The PDK used here is IHP SG13G2 with a modified .lib file: the timing, capacitance and power values were changed, while the .lef, .gds and wire RC files are unchanged. All results below are for the modified .lib, and differ from what the original PDK gives.

$ cat config.mk
export PLATFORM = ihp-sg13g2
export DESIGN_NAME = fetch_timing_generator_flat
export DESIGN_NICKNAME = d
export VERILOG_FILES = /design/src/rtl/fetch_timing_generator_if.sv /design/src/rtl/fetch_timing_generator.sv /design/src/flat_wrapper.sv
export SDC_FILE = /design/constraint.sdc
export NUM_CORES = 1
export LEC_CHECK = 0
export BUFFER_PORTS_ARGS = -buffer_cell sg13g2_buf_2
export CAP_MARGIN = 20
export CORE_AREA = 20 20 83 86
export DETAILED_ROUTE_END_ITERATION = 10
export DIE_AREA = 0 0 103 106
export GPL_ROUTABILITY_DRIVEN = 0
export GPL_TIMING_DRIVEN = 0
export LIB_FILES = /design/modified/sg13g2_stdcell_typ_1p20V_25C.lib
export PLACE_DENSITY = 0.62
export SKIP_CTS_REPAIR_TIMING = 1
export SYNTH_ARGS = -nofsm -noshare
export SYNTH_HDL_FRONTEND = slang
export SYNTH_SLANG_ARGS = --single-unit
$ cat constraint.sdc
create_clock -name phi_2 -period 0.8 [get_ports phi_2]
set_input_delay 0 -clock phi_2 [delete_from_list [all_inputs] [get_ports phi_2]]
set_output_delay 0 -clock phi_2 [all_outputs]
set_load 0.05 [all_outputs]
$ cat src/rtl/fetch_timing_generator_if.sv
// Bus between the fetch timing generator and its surroundings: memory data,
// decode feedback and ready come in; T-state, IR, sync, sequence flags and
// the PC increment enable go out.
interface fetch_timing_generator_if;
    logic       rdy;
    logic [7:0] db_in;
    logic       t_end;
    logic       pc_inc_req;
    logic       irq_pending;
    logic       sync;
    logic [2:0] t_state;
    logic [7:0] ir;
    logic       i_pc;
    logic       rst_seq;
    logic       irq_seq;

    modport master (
        output rdy, db_in, t_end, pc_inc_req, irq_pending,
        input  sync, t_state, ir, i_pc, rst_seq, irq_seq
    );

    modport slave (
        input  rdy, db_in, t_end, pc_inc_req, irq_pending,
        output sync, t_state, ir, i_pc, rst_seq, irq_seq
    );
endinterface

$ cat src/rtl/fetch_timing_generator.sv
// Cycle timing and opcode-fetch sequencer upstream of the program counter.
// Tracks the T-state, latches the opcode into IR, predecodes single-byte
// opcodes and produces the PC increment enable. Reset and interrupts are
// handled by running an injected BRK with the fetched byte replaced by 00.
module fetch_timing_generator (
    input  logic                     phi_2,
    input  logic                     res_n,
    fetch_timing_generator_if.slave  bus
);

    typedef enum logic [2:0] {
        T1 = 3'd1,
        T2 = 3'd2,
        T3 = 3'd3,
        T4 = 3'd4,
        T5 = 3'd5,
        T6 = 3'd6,
        T7 = 3'd7
    } t_state_e;

    t_state_e   state;
    t_state_e   state_next;
    logic       sync_q;
    logic       sync_next;
    logic [7:0] ir_q;
    logic [7:0] ir_next;
    logic       rst_q;
    logic       rst_next;
    logic       irq_q;
    logic       irq_next;
    logic       single_byte;
    logic       i_pc;

    // State registers update on the falling edge, same as the PC registers.
    always_ff @(negedge phi_2 or negedge res_n) begin
        if (!res_n) begin
            state  <= T2;
            sync_q <= 1'b0;
            ir_q   <= 8'h00;
            rst_q  <= 1'b1;
            irq_q  <= 1'b0;
        end else begin
            state  <= state_next;
            sync_q <= sync_next;
            ir_q   <= ir_next;
            rst_q  <= rst_next;
            irq_q  <= irq_next;
        end
    end

    // Next-state: hold on stall, otherwise restart at T1 on t_end or count up to T7.
    always_comb begin
        state_next = state;
        sync_next  = sync_q;
        ir_next    = ir_q;
        rst_next   = rst_q;
        irq_next   = irq_q;
        if (bus.rdy) begin
            if (sync_q) begin
                ir_next = irq_q ? 8'h00 : bus.db_in;
            end
            if (bus.t_end && (state != T1)) begin
                state_next = T1;
                sync_next  = 1'b1;
                irq_next   = bus.irq_pending;
                rst_next   = 1'b0;
            end else begin
                sync_next = 1'b0;
                unique case (state)
                    T1:      state_next = T2;
                    T2:      state_next = T3;
                    T3:      state_next = T4;
                    T4:      state_next = T5;
                    T5:      state_next = T6;
                    T6:      state_next = T7;
                    default: state_next = T7;
                endcase
            end
        end
    end

    assign single_byte = (ir_q[3:0] == 4'h8) || (ir_q[3:0] == 4'hA);

    // PC increment enable: opcode and operand bytes advance the PC unless a forced BRK runs.
    always_comb begin
        i_pc = 1'b0;
        if (bus.rdy) begin
            unique case (state)
                T1:      i_pc = !irq_q;
                T2:      i_pc = !(single_byte || irq_q || rst_q);
                default: i_pc = bus.pc_inc_req && !irq_q && !rst_q;
            endcase
        end
    end

    assign bus.sync    = sync_q;
    assign bus.t_state = state;
    assign bus.ir      = ir_q;
    assign bus.i_pc    = i_pc;
    assign bus.rst_seq = rst_q;
    assign bus.irq_seq = irq_q;

endmodule

$ cat src/flat_wrapper.sv
// flat-port wrapper written by rule: the top's interface ports become plain ports
module fetch_timing_generator_flat 
  (phi_2, res_n, bus_rdy, bus_db_in, bus_t_end, bus_pc_inc_req, bus_irq_pending, bus_sync, bus_t_state, bus_ir, bus_i_pc, bus_rst_seq, bus_irq_seq);
  fetch_timing_generator_if bus_i ();
  input  logic phi_2;
  input  logic res_n;
  input wire logic [$bits(bus_i.rdy)-1:0] bus_rdy;
  input wire logic [$bits(bus_i.db_in)-1:0] bus_db_in;
  input wire logic [$bits(bus_i.t_end)-1:0] bus_t_end;
  input wire logic [$bits(bus_i.pc_inc_req)-1:0] bus_pc_inc_req;
  input wire logic [$bits(bus_i.irq_pending)-1:0] bus_irq_pending;
  output wire logic [$bits(bus_i.sync)-1:0] bus_sync;
  output wire logic [$bits(bus_i.t_state)-1:0] bus_t_state;
  output wire logic [$bits(bus_i.ir)-1:0] bus_ir;
  output wire logic [$bits(bus_i.i_pc)-1:0] bus_i_pc;
  output wire logic [$bits(bus_i.rst_seq)-1:0] bus_rst_seq;
  output wire logic [$bits(bus_i.irq_seq)-1:0] bus_irq_seq;
  assign bus_i.rdy = bus_rdy;
  assign bus_i.db_in = bus_db_in;
  assign bus_i.t_end = bus_t_end;
  assign bus_i.pc_inc_req = bus_pc_inc_req;
  assign bus_i.irq_pending = bus_irq_pending;
  assign bus_sync = bus_i.sync;
  assign bus_t_state = bus_i.t_state;
  assign bus_ir = bus_i.ir;
  assign bus_i_pc = bus_i.i_pc;
  assign bus_rst_seq = bus_i.rst_seq;
  assign bus_irq_seq = bus_i.irq_seq;
  fetch_timing_generator u_core (.phi_2(phi_2), .res_n(res_n), .bus(bus_i));
endmodule
$ cat ihp-sg13g2_excerpts/config.mk
# Some lines of ihp-sg13g2/config.mk
# A value set with ?= is a default, which the design's own settings replace.
export DONT_USE_CELLS += \
sg13g2_lgcp_1 \
sg13g2_sighold \
sg13g2_slgcp_1 \
sg13g2_dfrbp_2
export IO_PLACER_V ?= Metal2
export IO_PLACER_H ?= Metal3
export CORE_MARGIN ?= 17.5
export PLACE_DENSITY ?= 0.65
export MIN_ROUTING_LAYER    ?= Metal2
export MAX_ROUTING_LAYER    ?= Metal5
$ cat ihp-sg13g2_excerpts/tech.lef
# Some lines of ihp-sg13g2/lef/sg13g2_tech.lef
LAYER Metal2
  TYPE ROUTING ;
  DIRECTION VERTICAL ;
  PITCH 0.48 ;
  WIDTH 0.20 ;
END Metal2
LAYER Metal3
  TYPE ROUTING ;
  DIRECTION HORIZONTAL ;
  PITCH 0.42 ;
  WIDTH 0.20 ;
END Metal3
LAYER Metal4
  TYPE ROUTING ;
  DIRECTION VERTICAL ;
  PITCH 0.48 ;
  WIDTH 0.20 ;
END Metal4
LAYER Metal5
  TYPE ROUTING ;
  DIRECTION HORIZONTAL ;
  PITCH 0.42 ;
  WIDTH 0.20 ;
END Metal5
# Some lines of ihp-sg13g2/lef/sg13g2_stdcell.lef
SITE CoreSite
  CLASS CORE ;
  SIZE 0.48 BY 3.78 ;
END CoreSite
$ cat ihp-sg13g2_excerpts/setRC.tcl
# Some lines of ihp-sg13g2/setRC.tcl
# Resistance in kohm and capacitance in pF, per um of wire. Final timing uses extracted values instead.
set_layer_rc -layer Metal2 -resistance 2.53519E-03 -capacitance 1.69121E-04
set_layer_rc -layer Metal3 -resistance 1.54329E-03 -capacitance 1.82832E-04
set_layer_rc -layer Metal4 -resistance 6.31424E-04 -capacitance 1.66454E-04
set_layer_rc -layer Metal5 -resistance 6.84051E-04 -capacitance 8.57431E-05
set_wire_rc -signal -resistance 2.07259E-03 -capacitance 1.73072E-04
set_wire_rc -clock -resistance 2.48603E-03 -capacitance 1.44812E-04
$ cat ihp-sg13g2_excerpts/modified/cells.lib
/* modified .lib (not the original values) */
/* Excerpt of the modified library that the flow read. Cells: for some kinds of gate, the type with
   the most total area after synthesis of run 1. The tables are samples, cut to their first index
   points. Everything else is left out. */
/* /design/modified/sg13g2_stdcell_typ_1p20V_25C.lib (modified) */
library (sg13g2_stdcell_typ_1p20V_25C) {
  delay_model : table_lookup;
  capacitive_load_unit (1,pf);
  leakage_power_unit : "1pW";
  time_unit : "1ns";
  voltage_unit : "1V";
  input_threshold_pct_fall : 50;
  input_threshold_pct_rise : 50;
  nom_voltage : 1.2;
  output_threshold_pct_fall : 50;
  output_threshold_pct_rise : 50;
  slew_lower_threshold_pct_fall : 20;
  slew_lower_threshold_pct_rise : 20;
  slew_upper_threshold_pct_fall : 80;
  slew_upper_threshold_pct_rise : 80;
  power_lut_template (POWER_7x7ds1) {
    variable_1 : input_transition_time;
    variable_2 : total_output_net_capacitance;
  }
  lu_table_template (TIMING_DELAY_7x7ds1) {
    variable_1 : input_net_transition;
    variable_2 : total_output_net_capacitance;
  }
  power_lut_template (passive_POWER_7x1ds1) {
    variable_1 : input_transition_time;
  }
  cell (sg13g2_a21oi_1) {
    area : 9.072;
    cell_leakage_power : 153.399;
    pin (Y) {
      direction : "output";
      function : "!((A1*A2)+B1)";
      timing () {
        related_pin : "A1";
        timing_sense : negative_unate;
        timing_type : combinational;
        cell_rise (TIMING_DELAY_7x7ds1) {
          index_1 ("0.0186, 0.0966");
          index_2 ("0.001, 0.0234, 0.039");
          values ( \
            "0.0440956, 0.167981, 0.252612", \
            "0.0682889, 0.198492, 0.283522" \
          );
        }
      }
    }
    pin (A1) {
      direction : "input";
      capacitance : 0.00304406;
    }
    pin (A2) {
      direction : "input";
      capacitance : 0.00307998;
    }
    pin (B1) {
      direction : "input";
      capacitance : 0.00290707;
    }
  }
  cell (sg13g2_buf_16) {
    area : 45.36;
    cell_leakage_power : 2258.19;
    pin (X) {
      direction : "output";
      function : "A";
      timing () {
        related_pin : "A";
        timing_sense : positive_unate;
        timing_type : combinational;
        cell_rise (TIMING_DELAY_7x7ds1) {
          index_1 ("0.0186, 0.0966");
          index_2 ("0.001, 0.3744, 0.624");
          values ( \
            "0.051492, 0.119547, 0.160083", \
            "0.0861212, 0.155274, 0.195724" \
          );
        }
      }
    }
    pin (A) {
      direction : "input";
      capacitance : 0.0179024;
    }
  }
  cell (sg13g2_dfrbpq_1) {
    area : 48.9888;
    cell_leakage_power : 1199.71;
    pin (Q) {
      direction : "output";
      function : "IQ";
      timing () {
        related_pin : "CLK";
        timing_sense : non_unate;
        timing_type : rising_edge;
        cell_rise (TIMING_DELAY_7x7ds1) {
          index_1 ("0.0186, 0.0966, 0.174");
          index_2 ("0.001, 0.0234");
          values ( \
            "0.0922241, 0.130718", \
            "0.114391, 0.153224", \
            "0.129536, 0.168297" \
          );
        }
      }
    }
    pin (CLK) {
      direction : "input";
      capacitance : 0.00326822;
      internal_power () {
        rise_power (passive_POWER_7x1ds1) {
          index_1 ("0.0186, 0.0966, 0.174");
          values ( \
            "0.0143608, 0.0138587, 0.013893" \
          );
        }
      }
    }
    pin (D) {
      direction : "input";
      capacitance : 0.00167515;
    }
    pin (RESET_B) {
      direction : "input";
      capacitance : 0.00600226;
    }
    ff (IQ,IQN) {
      clear : "RESET_B'";
      clocked_on : "CLK";
      next_state : "D";
    }
  }
  cell (sg13g2_inv_1) {
    area : 5.4432;
    cell_leakage_power : 106.475;
    pin (Y) {
      direction : "output";
      function : "!(A)";
      timing () {
        related_pin : "A";
        timing_sense : negative_unate;
        timing_type : combinational;
        cell_rise (TIMING_DELAY_7x7ds1) {
          index_1 ("0.0186, 0.0966, 0.174");
          index_2 ("0.001, 0.0234, 0.039");
          values ( \
            "0.0113106, 0.0466933, 0.0704754", \
            "0.0219084, 0.0700585, 0.0947881", \
            "0.0272026, 0.0885665, 0.11618" \
          );
        }
      }
    }
    pin (A) {
      direction : "input";
      capacitance : 0.00298215;
    }
  }
  cell (sg13g2_mux2_2) {
    area : 19.9584;
    cell_leakage_power : 504.146;
    pin (X) {
      direction : "output";
      function : "(!S*A0)+(S*A1)";
      timing () {
        related_pin : "A0";
        timing_sense : positive_unate;
        timing_type : combinational;
        cell_rise (TIMING_DELAY_7x7ds1) {
          index_1 ("0.0186, 0.0966, 0.174");
          index_2 ("0.001, 0.0468, 0.078");
          values ( \
            "0.0837106, 0.156019, 0.197136", \
            "0.118751, 0.191475, 0.232524", \
            "0.144207, 0.218458, 0.259494" \
          );
        }
      }
    }
    pin (A0) {
      direction : "input";
      capacitance : 0.00318789;
    }
    pin (A1) {
      direction : "input";
      capacitance : 0.00330656;
    }
    pin (S) {
      direction : "input";
      capacitance : 0.00579851;
    }
  }
  cell (sg13g2_nand2b_1) {
    area : 9.072;
    cell_leakage_power : 172.348;
    pin (Y) {
      direction : "output";
      function : "!(!A_N*B)";
      timing () {
        related_pin : "A_N";
        timing_sense : positive_unate;
        timing_type : combinational;
        cell_rise (TIMING_DELAY_7x7ds1) {
          index_1 ("0.0186, 0.0966, 0.174");
          index_2 ("0.001, 0.0234");
          values ( \
            "0.0453182, 0.10228", \
            "0.0743338, 0.131792", \
            "0.0926333, 0.150617" \
          );
        }
      }
      internal_power () {
        related_pin : "B";
        rise_power (POWER_7x7ds1) {
          index_1 ("0.0186, 0.0966, 0.174");
          index_2 ("0.001, 0.0234");
          values ( \
            "0.00307599, 0.00330652", \
            "0.00285817, 0.00310793", \
            "0.00305449, 0.00301709" \
          );
        }
      }
    }
    pin (A_N) {
      direction : "input";
      capacitance : 0.00213007;
    }
    pin (B) {
      direction : "input";
      capacitance : 0.0028741;
    }
  }
  cell (sg13g2_nor2_1) {
    area : 7.2576;
    cell_leakage_power : 140.141;
    pin (Y) {
      direction : "output";
      function : "!(A+B)";
      timing () {
        related_pin : "A";
        timing_sense : negative_unate;
        timing_type : combinational;
        cell_rise (TIMING_DELAY_7x7ds1) {
          index_1 ("0.0186, 0.0966");
          index_2 ("0.001, 0.0234, 0.039");
          values ( \
            "0.0318804, 0.131417, 0.199649", \
            "0.0498641, 0.15507, 0.223532" \
          );
        }
      }
    }
    pin (A) {
      direction : "input";
      capacitance : 0.00279743;
    }
    pin (B) {
      direction : "input";
      capacitance : 0.00268554;
    }
  }
  cell (sg13g2_o21ai_1) {
    area : 9.072;
    cell_leakage_power : 288.739;
    pin (Y) {
      direction : "output";
      function : "!((A1+A2)*B1)";
      timing () {
        related_pin : "A1";
        timing_sense : negative_unate;
        timing_type : combinational;
        cell_rise (TIMING_DELAY_7x7ds1) {
          index_1 ("0.0186, 0.0966");
          index_2 ("0.001, 0.0234, 0.039");
          values ( \
            "0.0421101, 0.140885, 0.20852", \
            "0.0600694, 0.1613, 0.229113" \
          );
        }
      }
      internal_power () {
        related_pin : "B1";
        rise_power (POWER_7x7ds1) {
          index_1 ("0.0186, 0.0966");
          index_2 ("0.001, 0.0234, 0.039");
          values ( \
            "0.00215767, 0.00281199, 0.00280227", \
            "0.00196227, 0.00251127, 0.00256092" \
          );
        }
      }
    }
    pin (A1) {
      direction : "input";
      capacitance : 0.00414701;
    }
    pin (A2) {
      direction : "input";
      capacitance : 0.00410894;
    }
    pin (B1) {
      direction : "input";
      capacitance : 0.00394784;
    }
  }
  cell (sg13g2_xor2_1) {
    area : 14.5152;
    cell_leakage_power : 469.435;
    pin (X) {
      direction : "output";
      function : "(A^B)";
      timing () {
        related_pin : "A";
        timing_sense : non_unate;
        timing_type : combinational;
        cell_rise (TIMING_DELAY_7x7ds1) {
          index_1 ("0.0186, 0.0966, 0.174");
          index_2 ("0.001, 0.0234, 0.039");
          values ( \
            "0.0534408, 0.173507, 0.25574", \
            "0.079479, 0.203628, 0.286129", \
            "0.0954135, 0.228983, 0.312175" \
          );
        }
      }
    }
    pin (A) {
      direction : "input";
      capacitance : 0.00723904;
    }
    pin (B) {
      direction : "input";
      capacitance : 0.00647087;
    }
  }
}
# results with the modified .lib
Word level (Yosys, flattened, before mapping). Cells that the tools add are included.

Bits of input ports: 14. Register bits after elaboration: 14. Logic and storage cells: 30. Output and inout bits: 15. Bits in writable memories: 0. Memories: 0. ROM bits: 0. Bits in latches: 0.

Shifts and indexed selects: 0. Reduce and logical (&&, ||, !) cells: 11. $lt $le $gt $ge: 0. Muxes and demuxes: 6. Div/mod/pow operators: 0. Multipliers: 0. Bitwise logic cells: 0. Equal/unequal tests: 8. Add/sub/neg operators: 0.

Operators by type and width (number): 3-bit case mux with 5 select lines (1); 4-bit == test, second input constant (2); 8-bit 2-to-1 mux (1); 3-bit by 2-bit == test with 1-bit output, second input constant (2); 3-bit == test, second input constant (2); 2-bit AND reduction (2); 3-bit by 1-bit == test with 1-bit output, second input constant (1); 1-bit logical AND (3); 1-bit zero test (3); 1-bit logical OR (3); 3-bit 2-to-1 mux (1); 3-bit by 1-bit inequality test with 1-bit output, second input constant (1); 1-bit 2-to-1 mux (2); 1-bit case mux with 2 select lines (1).

Logic depth before layout (Yosys ltp). Gate-level depths: netlist of run 1.

Word-level depth: 7. Depth in mapped cells: 4. Gate-level depth less buffers: 4.

The excerpt's cells in the synthesized netlist of run 1.
Cells by type: dfrbpq_1 (number 14, total area 685.8 um2); o21ai_1 (number 15, total area 136.1 um2); nand2b_1 (number 9, total area 81.6 um2); a21oi_1 (number 6, total area 54.4 um2); buf_16 (number 1, total area 45.4 um2); nor2_1 (number 4, total area 29.0 um2); inv_1 (number 4, total area 21.8 um2); mux2_2 (number 1, total area 20.0 um2); xor2_1 (number 1, total area 14.5 um2); types not in the excerpt (10) (number 19, total area 179.6 um2); total (number 74, total area 1268.2 um2).

# results with the modified .lib
==> results.cfg, run 1 <==
[sta]
setup-tns-final_ps = -490
worst_pin_slew_ps = 245
final-hold-violation-count = 0
fanout_violations = 0
worst_slack_ps = -320
clock_skew_ps = 8.66
rsz0062_at_grt = true
maxSlewHeadroom_pct = 90.2
final_max_slew_viol_count = 0
finalSetupViolations = 3

[floorplanning]
io-pin-count = 29
die_w_um = 103
die_h_um = 106
num_rows = 16
tapCellCount = 0
fp.dieArea_sq_um = 10900
start_util_pct = 33.6
coreArea_sq_um = 3770

[global_route]
use_metal3_pct = 4.41
grt_use_total_pct = 3.61
grt_overflow_total = 0
grtUsagemetal4_pct = 0
grt.busiest_layer = Metal2
grt_pass1_wl_mm = 4.18
grt_max_degree = 9
antenna_found_initial = 0
use_metal2_pct = 11.1
grt_pass1_vias = 633

[run_status]
violations = setup timing
status = finished with violations

[final_layout]
nets = 152
final_layout_size_suffix_gt1_share_pct = 41.2
area_delta_synth_final_pct = 64.8
stdcell_count = 136
final_core_util_pct = 55.4
diodes = 0
fillers = 215
final_cell_area_sq_um = 2090

[power_and_ir_drop]
internal-power_mw = 3.10
p_comb_share_pct = 47.7
p_leak_nw = 180
p_sw_share_pct = 30.4
switching_power_mw = 1.36
seqPwrFrac_pct = 43.5
total_power_mw = 4.46
clockPowerShare_pct = 8.8
irDropWorstVdd_uv = 16300
power_density_nw_per_um2 = 2130

[logic_synthesis]
ys_ff_latch = 14
syn_avg_cell_area_sq_um = 17.1
synthCells = 74
syn_nets = 88
synth_area_sq_um = 1270
synthDistinctLibCells = 19
yosys_warnings = 1
seq_area_frac_synth_pct = 54.1
synthFlopType = dfrbpq_1

[min_path]
hold_class = flop to flop
hold_start = u_core.bus.ir[5]$_DFFE_NN0P_

[setup_path]
critPathLaunchType = flop
startpoint = u_core.bus.t_state[2]$_DFFE_NN0P_
crit_required_ps = 800
crit_fanout = 5
end_kind = output pin
reg2reg_from = u_core.bus.t_state[0]$_DFFE_NN0P_
cp.arrival_ps = 1120
critical_path_class = flop to output pin

[placed_design]
post_dp_cell_area_sq_um = 1580
hpwl_mm = 2.16
dp.cells = 107
portBuffers = 28

[route]
wl_metal4_um = 91
wire_per_inst_um = 21.5
drc = 0
via_count = 680
drt_pass1_iterations = 4
metal3_length_um = 932
wl_metal2_mm = 1.91
drt_wl_total_mm = 2.93
ant_nets = 0
drt_iter0_markers = 26
vias_per_cell = 5.00

[cts]
clockBufferDepth = 2
clk_pin_slew_worst_paths_ps = 20
clock_latency_ps = 180
cts_buffers = 3
clock_sinks = 14
cts_tree = built
cts_max_level = 1
ctsRootBufferMaster = buf_2

[flow_run]
drv_cap = 0
Yosys cell counts (all sizes together) (2+ instances only):
| cell | instances | area, sq um |
|---|---|---|
| buf | 2 | 54.4 |
| mux2 | 2 | 38.1 |
| dfrbpq | 14 | 686 |
| a21oi | 6 | 54.4 |
| nand2b | 9 | 81.6 |
| nand2 | 11 | 87.1 |
| nor2 | 5 | 39.9 |
| o21ai | 15 | 136 |
| inv | 5 | 32.7 |
sequential cells by signal, summed over array words and instances (netlist names):
signal,flops
u_core.bus.irq_seq,1
u_core.bus.t_state,3
u_core.bus.rst_seq,1
u_core.bus.sync,1
u_core.bus.ir,8
through the flow:
stage / hold WS [ps] / setup WS, ps
CTS: 174 / -453
floorplan: 135 / -103
detailed placement: 171 / -264
global placement: 169 / -117
global route: 193 / -384
finish: 181 / -320
kinds of logic after synthesis:
family	Yosys count	synth area share [%]
AND/OR/NAND/NOR	27	17.9
AO/OA/AOI/OAI	23	17.0
flip-flops	14	54.1
buffers and inverters	7	6.87
multiplexers	2	3.00
XOR/XNOR	1	1.14
critical path: stages, from the launching register on:
cell and delay, ps:
dfrbpq_2 120, buf_1 110, nor2_2 50, o21ai_1 90, a21oi_2 80, buf_8 90
final timing paths:
check	end	slack, ps	depth (start not counted)
min reg2reg	u_core.bus.ir[5]$_DFFE_NN0P_	180	2
max reg2reg	u_core.bus.irq_seq$_DFFE_NN0P_	170	5
max in group asynchronous	u_core.bus.ir[0]$_DFFE_NN0P_	190	2
min	u_core.bus.ir[5]$_DFFE_NN0P_	180	2
min in group asynchronous	u_core.bus.ir[2]$_DFFE_NN0P_	530	2
max	bus_i_pc	-320	5
layout make-up:
cell class	count	area [sq um]	share of cell area [%]
flip-flops and latches	14	708	33.9
repair buffers	46	686	32.8
clock inverters	14	76.2	3.65
multi-input cells	53	506	24.2
plain buffers	2	54.4	2.60
inverters	4	32.7	1.56
clock buffers	3	27.2	1.30
placed cells by master (no fill, tap or decap):
master / n
a21o_2: 1
a21oi_1: 4
a21oi_2: 2
a22oi_1: 1
buf_1: 16
buf_16: 4
buf_2: 18
buf_8: 13
dfrbpq_1: 2
dfrbpq_2: 12
inv_1: 16
inv_4: 2
mux2_1: 1
mux2_2: 1
nand2_1: 9
nand2_2: 2
nand2b_1: 9
nand3_1: 1
nor2_1: 4
nor2_2: 1
nor2b_1: 1
o21ai_1: 15
xor2_1: 1
power by group through the flow:
| stage | logic [mW] | registers (mW) | clock network [mW] |
|---|---|---|---|
| after global routing | 2.25 | 1.96 | 0.466 |
| after floorplan | 0.659 | 2.27 | 0.0950 |
| after detailed placement | 1.45 | 1.89 | 0.0950 |
| final | 2.13 | 1.94 | 0.394 |
| after global placement | 1.38 | 1.90 | 0.0950 |
| after CTS | 1.45 | 1.88 | 0.400 |
per-layer routing:
layer / up-vias / part of all wire (%)
Metal1: 384 / -
Metal2: 283 / 65
Metal3: 13 / 32
Metal4: 0 / 3.1
Metal5: - / 0
(Power assumes the default switching activity.)
==> run 2, diff against run 1 <==
==> constraint.sdc (replaced) <==
create_clock -name phi_2 -period 0.8 [get_ports phi_2]
set_input_delay 0.08 -clock phi_2 [delete_from_list [all_inputs] [get_ports phi_2]]
set_output_delay 0.08 -clock phi_2 [all_outputs]
set_load 0.05 [all_outputs]
# results with the modified .lib
==> run 2 against run 1 <==
  * The run still ends with setup timing unresolved
  * Hold slack hardly changed
  * Sequential power hardly changed
  * Non-clock buffer count is 3 lower
  * Total power hardly changed
  * Critical endpoint unchanged
==> results.cfg, run 2 (synthesis results as in run 1) <==
[setup_path]
cp.arrival_ps = 1110
r2r_end = u_core.bus.irq_seq$_DFFE_NN0P_
rrSetupSlack_ps = 140
critPathLaunchType = flop
crit_fanout = 5
reg2reg_from = u_core.bus.t_state[0]$_DFFE_NN0P_
critical_path_class = flop to output pin
worstRegToRegCells = 5
crit_required_ps = 720
end_kind = output pin

[route]
via_count = 695
drc = 0
vias_per_cell = 5.23
drt_wl_total_mm = 3.10
ant_nets = 0
wire_per_inst_um = 23.3
drt_iter0_markers = 31
drt_pass1_iterations = 4

[global_route]
antenna_found_initial = 0
grt.busiest_layer = Metal2
grtUsagemetal4_pct = 0
grt_pass1_wl_mm = 4.39
grt_pass1_vias = 637
use_metal2_pct = 11.8
grt_use_total_pct = 3.70
grt_overflow_total = 0
use_metal3_pct = 4.18
grt_max_degree = 9

[sta]
fanout_violations = 0
rsz0062_at_grt = true
final_max_slew_viol_count = 0
setup-tns-final_ps = -1200
final-hold-violation-count = 0
clock_skew_ps = 3.44
finalSetupViolations = 15
worst_pin_slew_ps = 244
worst_slack_ps = -389
whs_ps = 181
maxSlewHeadroom_pct = 90.3

[run_status]
status = finished with violations
violations = setup timing

[min_path]
hold_start = u_core.bus.ir[7]$_DFFE_NN0P_
hold_end = u_core.bus.ir[7]$_DFFE_NN0P_
whs_path_depth = 2
hold_class = flop to flop

[final_layout]
nets = 149
stdcell_count = 133
final_layout_size_suffix_gt1_share_pct = 44.4
final_common_cell = buf_2
largest_register_ffs = 8
area_delta_synth_final_pct = 63.7
diodes = 0
layout_common_cells = buf_2 (17), inv_1 (16), o21ai_1 (15), dfrbpq_2 (14)

[floorplanning]
io-pin-count = 29
tapCellCount = 0
die_h_um = 106
coreArea_sq_um = 3770
fp.dieArea_sq_um = 10900
num_rows = 16
die_w_um = 103
start_util_pct = 33.6

[cts]
clock_sinks = 14
ctsRootBufferMaster = buf_2
clockBufferDepth = 2
cts_tree = built
clock_latency_ps = 180
clk_pin_slew_worst_paths_ps = 20
cts_max_level = 1
cts_buffers = 3

[flow_run]
drv_cap = 0

[placed_design]
hpwl_mm = 2.28
dp.cells = 107
portBuffers = 28

[power_and_ir_drop]
total_power_mw = 4.46
irDropWorstVdd_uv = 15000
power_density_nw_per_um2 = 2150
p_leak_nw = 177
## run 2: worst max-delay path by stage
stage / end / depth (start not counted) / from
after floorplan: bus_i_pc / 4 / u_core.bus.t_state[0]$_DFFE_NN0P_
after global placement: bus_i_pc / 5 / u_core.bus.t_state[1]$_DFFE_NN1P_
after detailed placement: bus_i_pc / 6 / u_core.bus.t_state[0]$_DFFE_NN0P_
after CTS: bus_i_pc / 6 / u_core.bus.t_state[0]$_DFFE_NN0P_
after global routing: bus_i_pc / 6 / u_core.bus.t_state[0]$_DFFE_NN0P_
final: bus_i_pc / 6 / u_core.bus.t_state[0]$_DFFE_NN0P_
## run 2: final cells by class
cell class / instances / area (sq um)
Fill cell: 224 / 1700
Sequential cell: 14 / 711
Timing Repair Buffer: 43 / 662
Multi-Input combinational cell: 53 / 506
Clock inverter: 14 / 76.2
Buffer: 2 / 59.9
Inverter: 4 / 32.7
Clock buffer: 3 / 27.2
## run 2: routing by layer
metal   share of wire, %  vias to the layer above  wire length, um
Metal1                 -                      378                -
Metal2                64                      296             2000
Metal3                33                       21             1020
Metal4               2.7                        0               83
Metal5                 0                        -                0
## run 2: report_power, final
group | switching [mW] | total (mW) | internal (mW)
sequential | 0.195 | 1.97 | 1.77
combinational | 0.933 | 2.09 | 1.16
clock | 0.247 | 0.400 | 0.153
## run 2: critical path: stages, from the launching register on
cell,delay [ps]
dfrbpq_2,120
buf_16,60
buf_16,60
buf_1,80
o21ai_1,50
a21oi_2,70
buf_8,90
## run 2: stage by stage
stage | worst slack [ps] | util [%] | cell area, sq um
after floorplan | -183 | - | 1290
after global placement | -191 | 41.0 | 1550
after detailed placement | -337 | 41.9 | 1580
after CTS | -526 | 44.5 | 1680
after global routing | -440 | 55.0 | 2080
final | -389 | 55.0 | 2080
==> run 3, diff against run 2 <==
- CTS_BUF_LIST: not set -> sg13g2_buf_4 sg13g2_buf_8 sg13g2_buf_16
- SETUP_SLACK_MARGIN: not set -> 0.02
# results with the modified .lib
==> run 3 against run 2 <==
  * The flow still finishes with violations (setup timing)
  * Critical path depth did not move
  * Routed wire length is 9.4% higher
  * Register-to-register slack about the same
  * Critical path type unchanged
  * Critical endpoint unchanged
==> results.cfg, run 3 (synthesis results as in run 1) <==
[setup_path]
cp_top_family = buffers and inverters
cpPeakStageDelay_ps = 110
crit_fanout = 2
crit_required_ps = 720
cp_num_buf_inv = 3
cp.arrival_ps = 1100
critPathLaunchType = flop
end_kind = output pin
critical_path_class = flop to output pin
crit_slowest_cell = dfrbpq_2
cp_cell_sequence = buf_16 -> buf_16 -> a21oi_2 -> o21ai_1 -> a21oi_2 -> buf_8

[route]
wl_metal2_mm = 2.10
metal3_length_mm = 1.09
wl_metal4_um = 202
via_count = 751
drt_iter0_markers = 80
drt_pass1_iterations = 4
wire_per_inst_um = 22.9
drc = 0
ant_nets = 0
drt_wl_total_mm = 3.40
vias_per_cell = 5.07

[sta]
clock_skew_ps = 9.36
rsz0062_at_grt = true
finalSetupViolations = 15
fanout_violations = 0
whs_ps = 183
setup-tns-final_ps = -983
worst_pin_slew_ps = 111
final-hold-violation-count = 0
worst_slack_ps = -380
maxSlewHeadroom_pct = 95.6
final_max_slew_viol_count = 0

[floorplanning]
coreArea_sq_um = 3770
start_util_pct = 33.6
num_rows = 16
die_w_um = 103
fp.dieArea_sq_um = 10900
die_h_um = 106
tapCellCount = 0
io-pin-count = 29

[cts]
ctsRootBufferMaster = buf_4
clock_latency_ps = 160
cts_buffers = 3
clock_sinks = 14
clockBufferDepth = 2
clk_pin_slew_worst_paths_ps = 20
cts_max_level = 1
cts_tree = built

[power_and_ir_drop]
power_density_nw_per_um2 = 2090
seqPwrFrac_pct = 40.9
p_leak_nw = 172
clockPowerShare_pct = 10.0
switching_power_mw = 1.45
internal-power_mw = 3.35
p_sw_share_pct = 30.2
p_comb_share_pct = 49.1
irDropWorstVdd_uv = 22900
total_power_mw = 4.79

[final_layout]
nets = 164
fillers = 192
diodes = 0
final_core_util_pct = 60.8
largest_register_ffs = 8
stdcell_count = 148
layout_common_cells = buf_1 (23), buf_8 (16), inv_1 (16), o21ai_1 (15), buf_2 (15)
final_layout_size_suffix_gt1_share_pct = 43.2
final_cell_area_sq_um = 2300
final_common_cell = buf_1
area_delta_synth_final_pct = 81.0

[global_route]
grt_max_degree = 9
grt_pass1_vias = 642
grt_use_total_pct = 3.74
grt_pass1_wl_mm = 4.20
antenna_found_initial = 0
grt_overflow_total = 0

[run_status]
status = finished with violations
violations = setup timing

[placed_design]
place_ws_ps = -328
hpwl_mm = 2.11
portBuffers = 28
dp.cells = 107
post_dp_cell_area_sq_um = 1590

[flow_run]
drv_cap = 0

[min_path]
hold_class = flop to flop
==> run 3: cell types whose count changed in the layout (fill, tap and decap cells not counted), sizes merged <==
cell	previous run	this run
buf	48	63
==> run 3: worst paths after layout <==
check	from	endpoint	slack, ps	depth (start not counted)
worst min register to register	u_core.bus.sync$_DFFE_NN0P_	u_core.bus.sync$_DFFE_NN0P_	180	2
worst max register to register	u_core.bus.t_state[0]$_DFFE_NN0P_	u_core.bus.t_state[2]$_DFFE_NN0P_	140	7
worst max-delay path	u_core.bus.t_state[0]$_DFFE_NN0P_	bus_i_pc	-380	6
worst min-delay path	u_core.bus.sync$_DFFE_NN0P_	u_core.bus.sync$_DFFE_NN0P_	180	2
max in group asynchronous	res_n	u_core.bus.ir[7]$_DFFE_NN0P_	110	2
min in group asynchronous	res_n	u_core.bus.rst_seq$_DFFE_NN1P_	520	1
==> run 3: power groups by stage <==
stage / Combinational [mW] / Sequential (mW) / Clock (mW)
after global placement: 1.39 / 1.90 / 0.0950
final: 2.35 / 1.96 / 0.479
after global routing: 2.46 / 1.99 / 0.527
after CTS: 1.46 / 1.88 / 0.481
after floorplan: 0.670 / 2.27 / 0.0950
after detailed placement: 1.45 / 1.88 / 0.0950
==> run 3: area by class of cell <==
cell class                      count  area (sq um)  area share, %
Timing Repair Buffer               58           853           37.2
Sequential cell                    14           711           31.0
Multi-Input combinational cell     53           510           22.2
Clock inverter                     14          76.2           3.32
Buffer                              2          68.9           3.00
Clock buffer                        3          43.5           1.90
Inverter                            4          32.7           1.42
==> run 3: metal layers <==
layer	vias up	share of wire [%]	track usage [%]
Metal5	-	0	0
Metal4	0	5.9	0
Metal3	33	32	4.31
Metal2	311	62	11.8
Metal1	407	-	-
==> run 3: tightest hold or removal path: cells and delay by family (launching register included) <==
kind / cells / cell delay, ps
buffers and inverters: 1 / 20
AO/OA/AOI/OAI: 1 / 30
flip-flops: 1 / 110
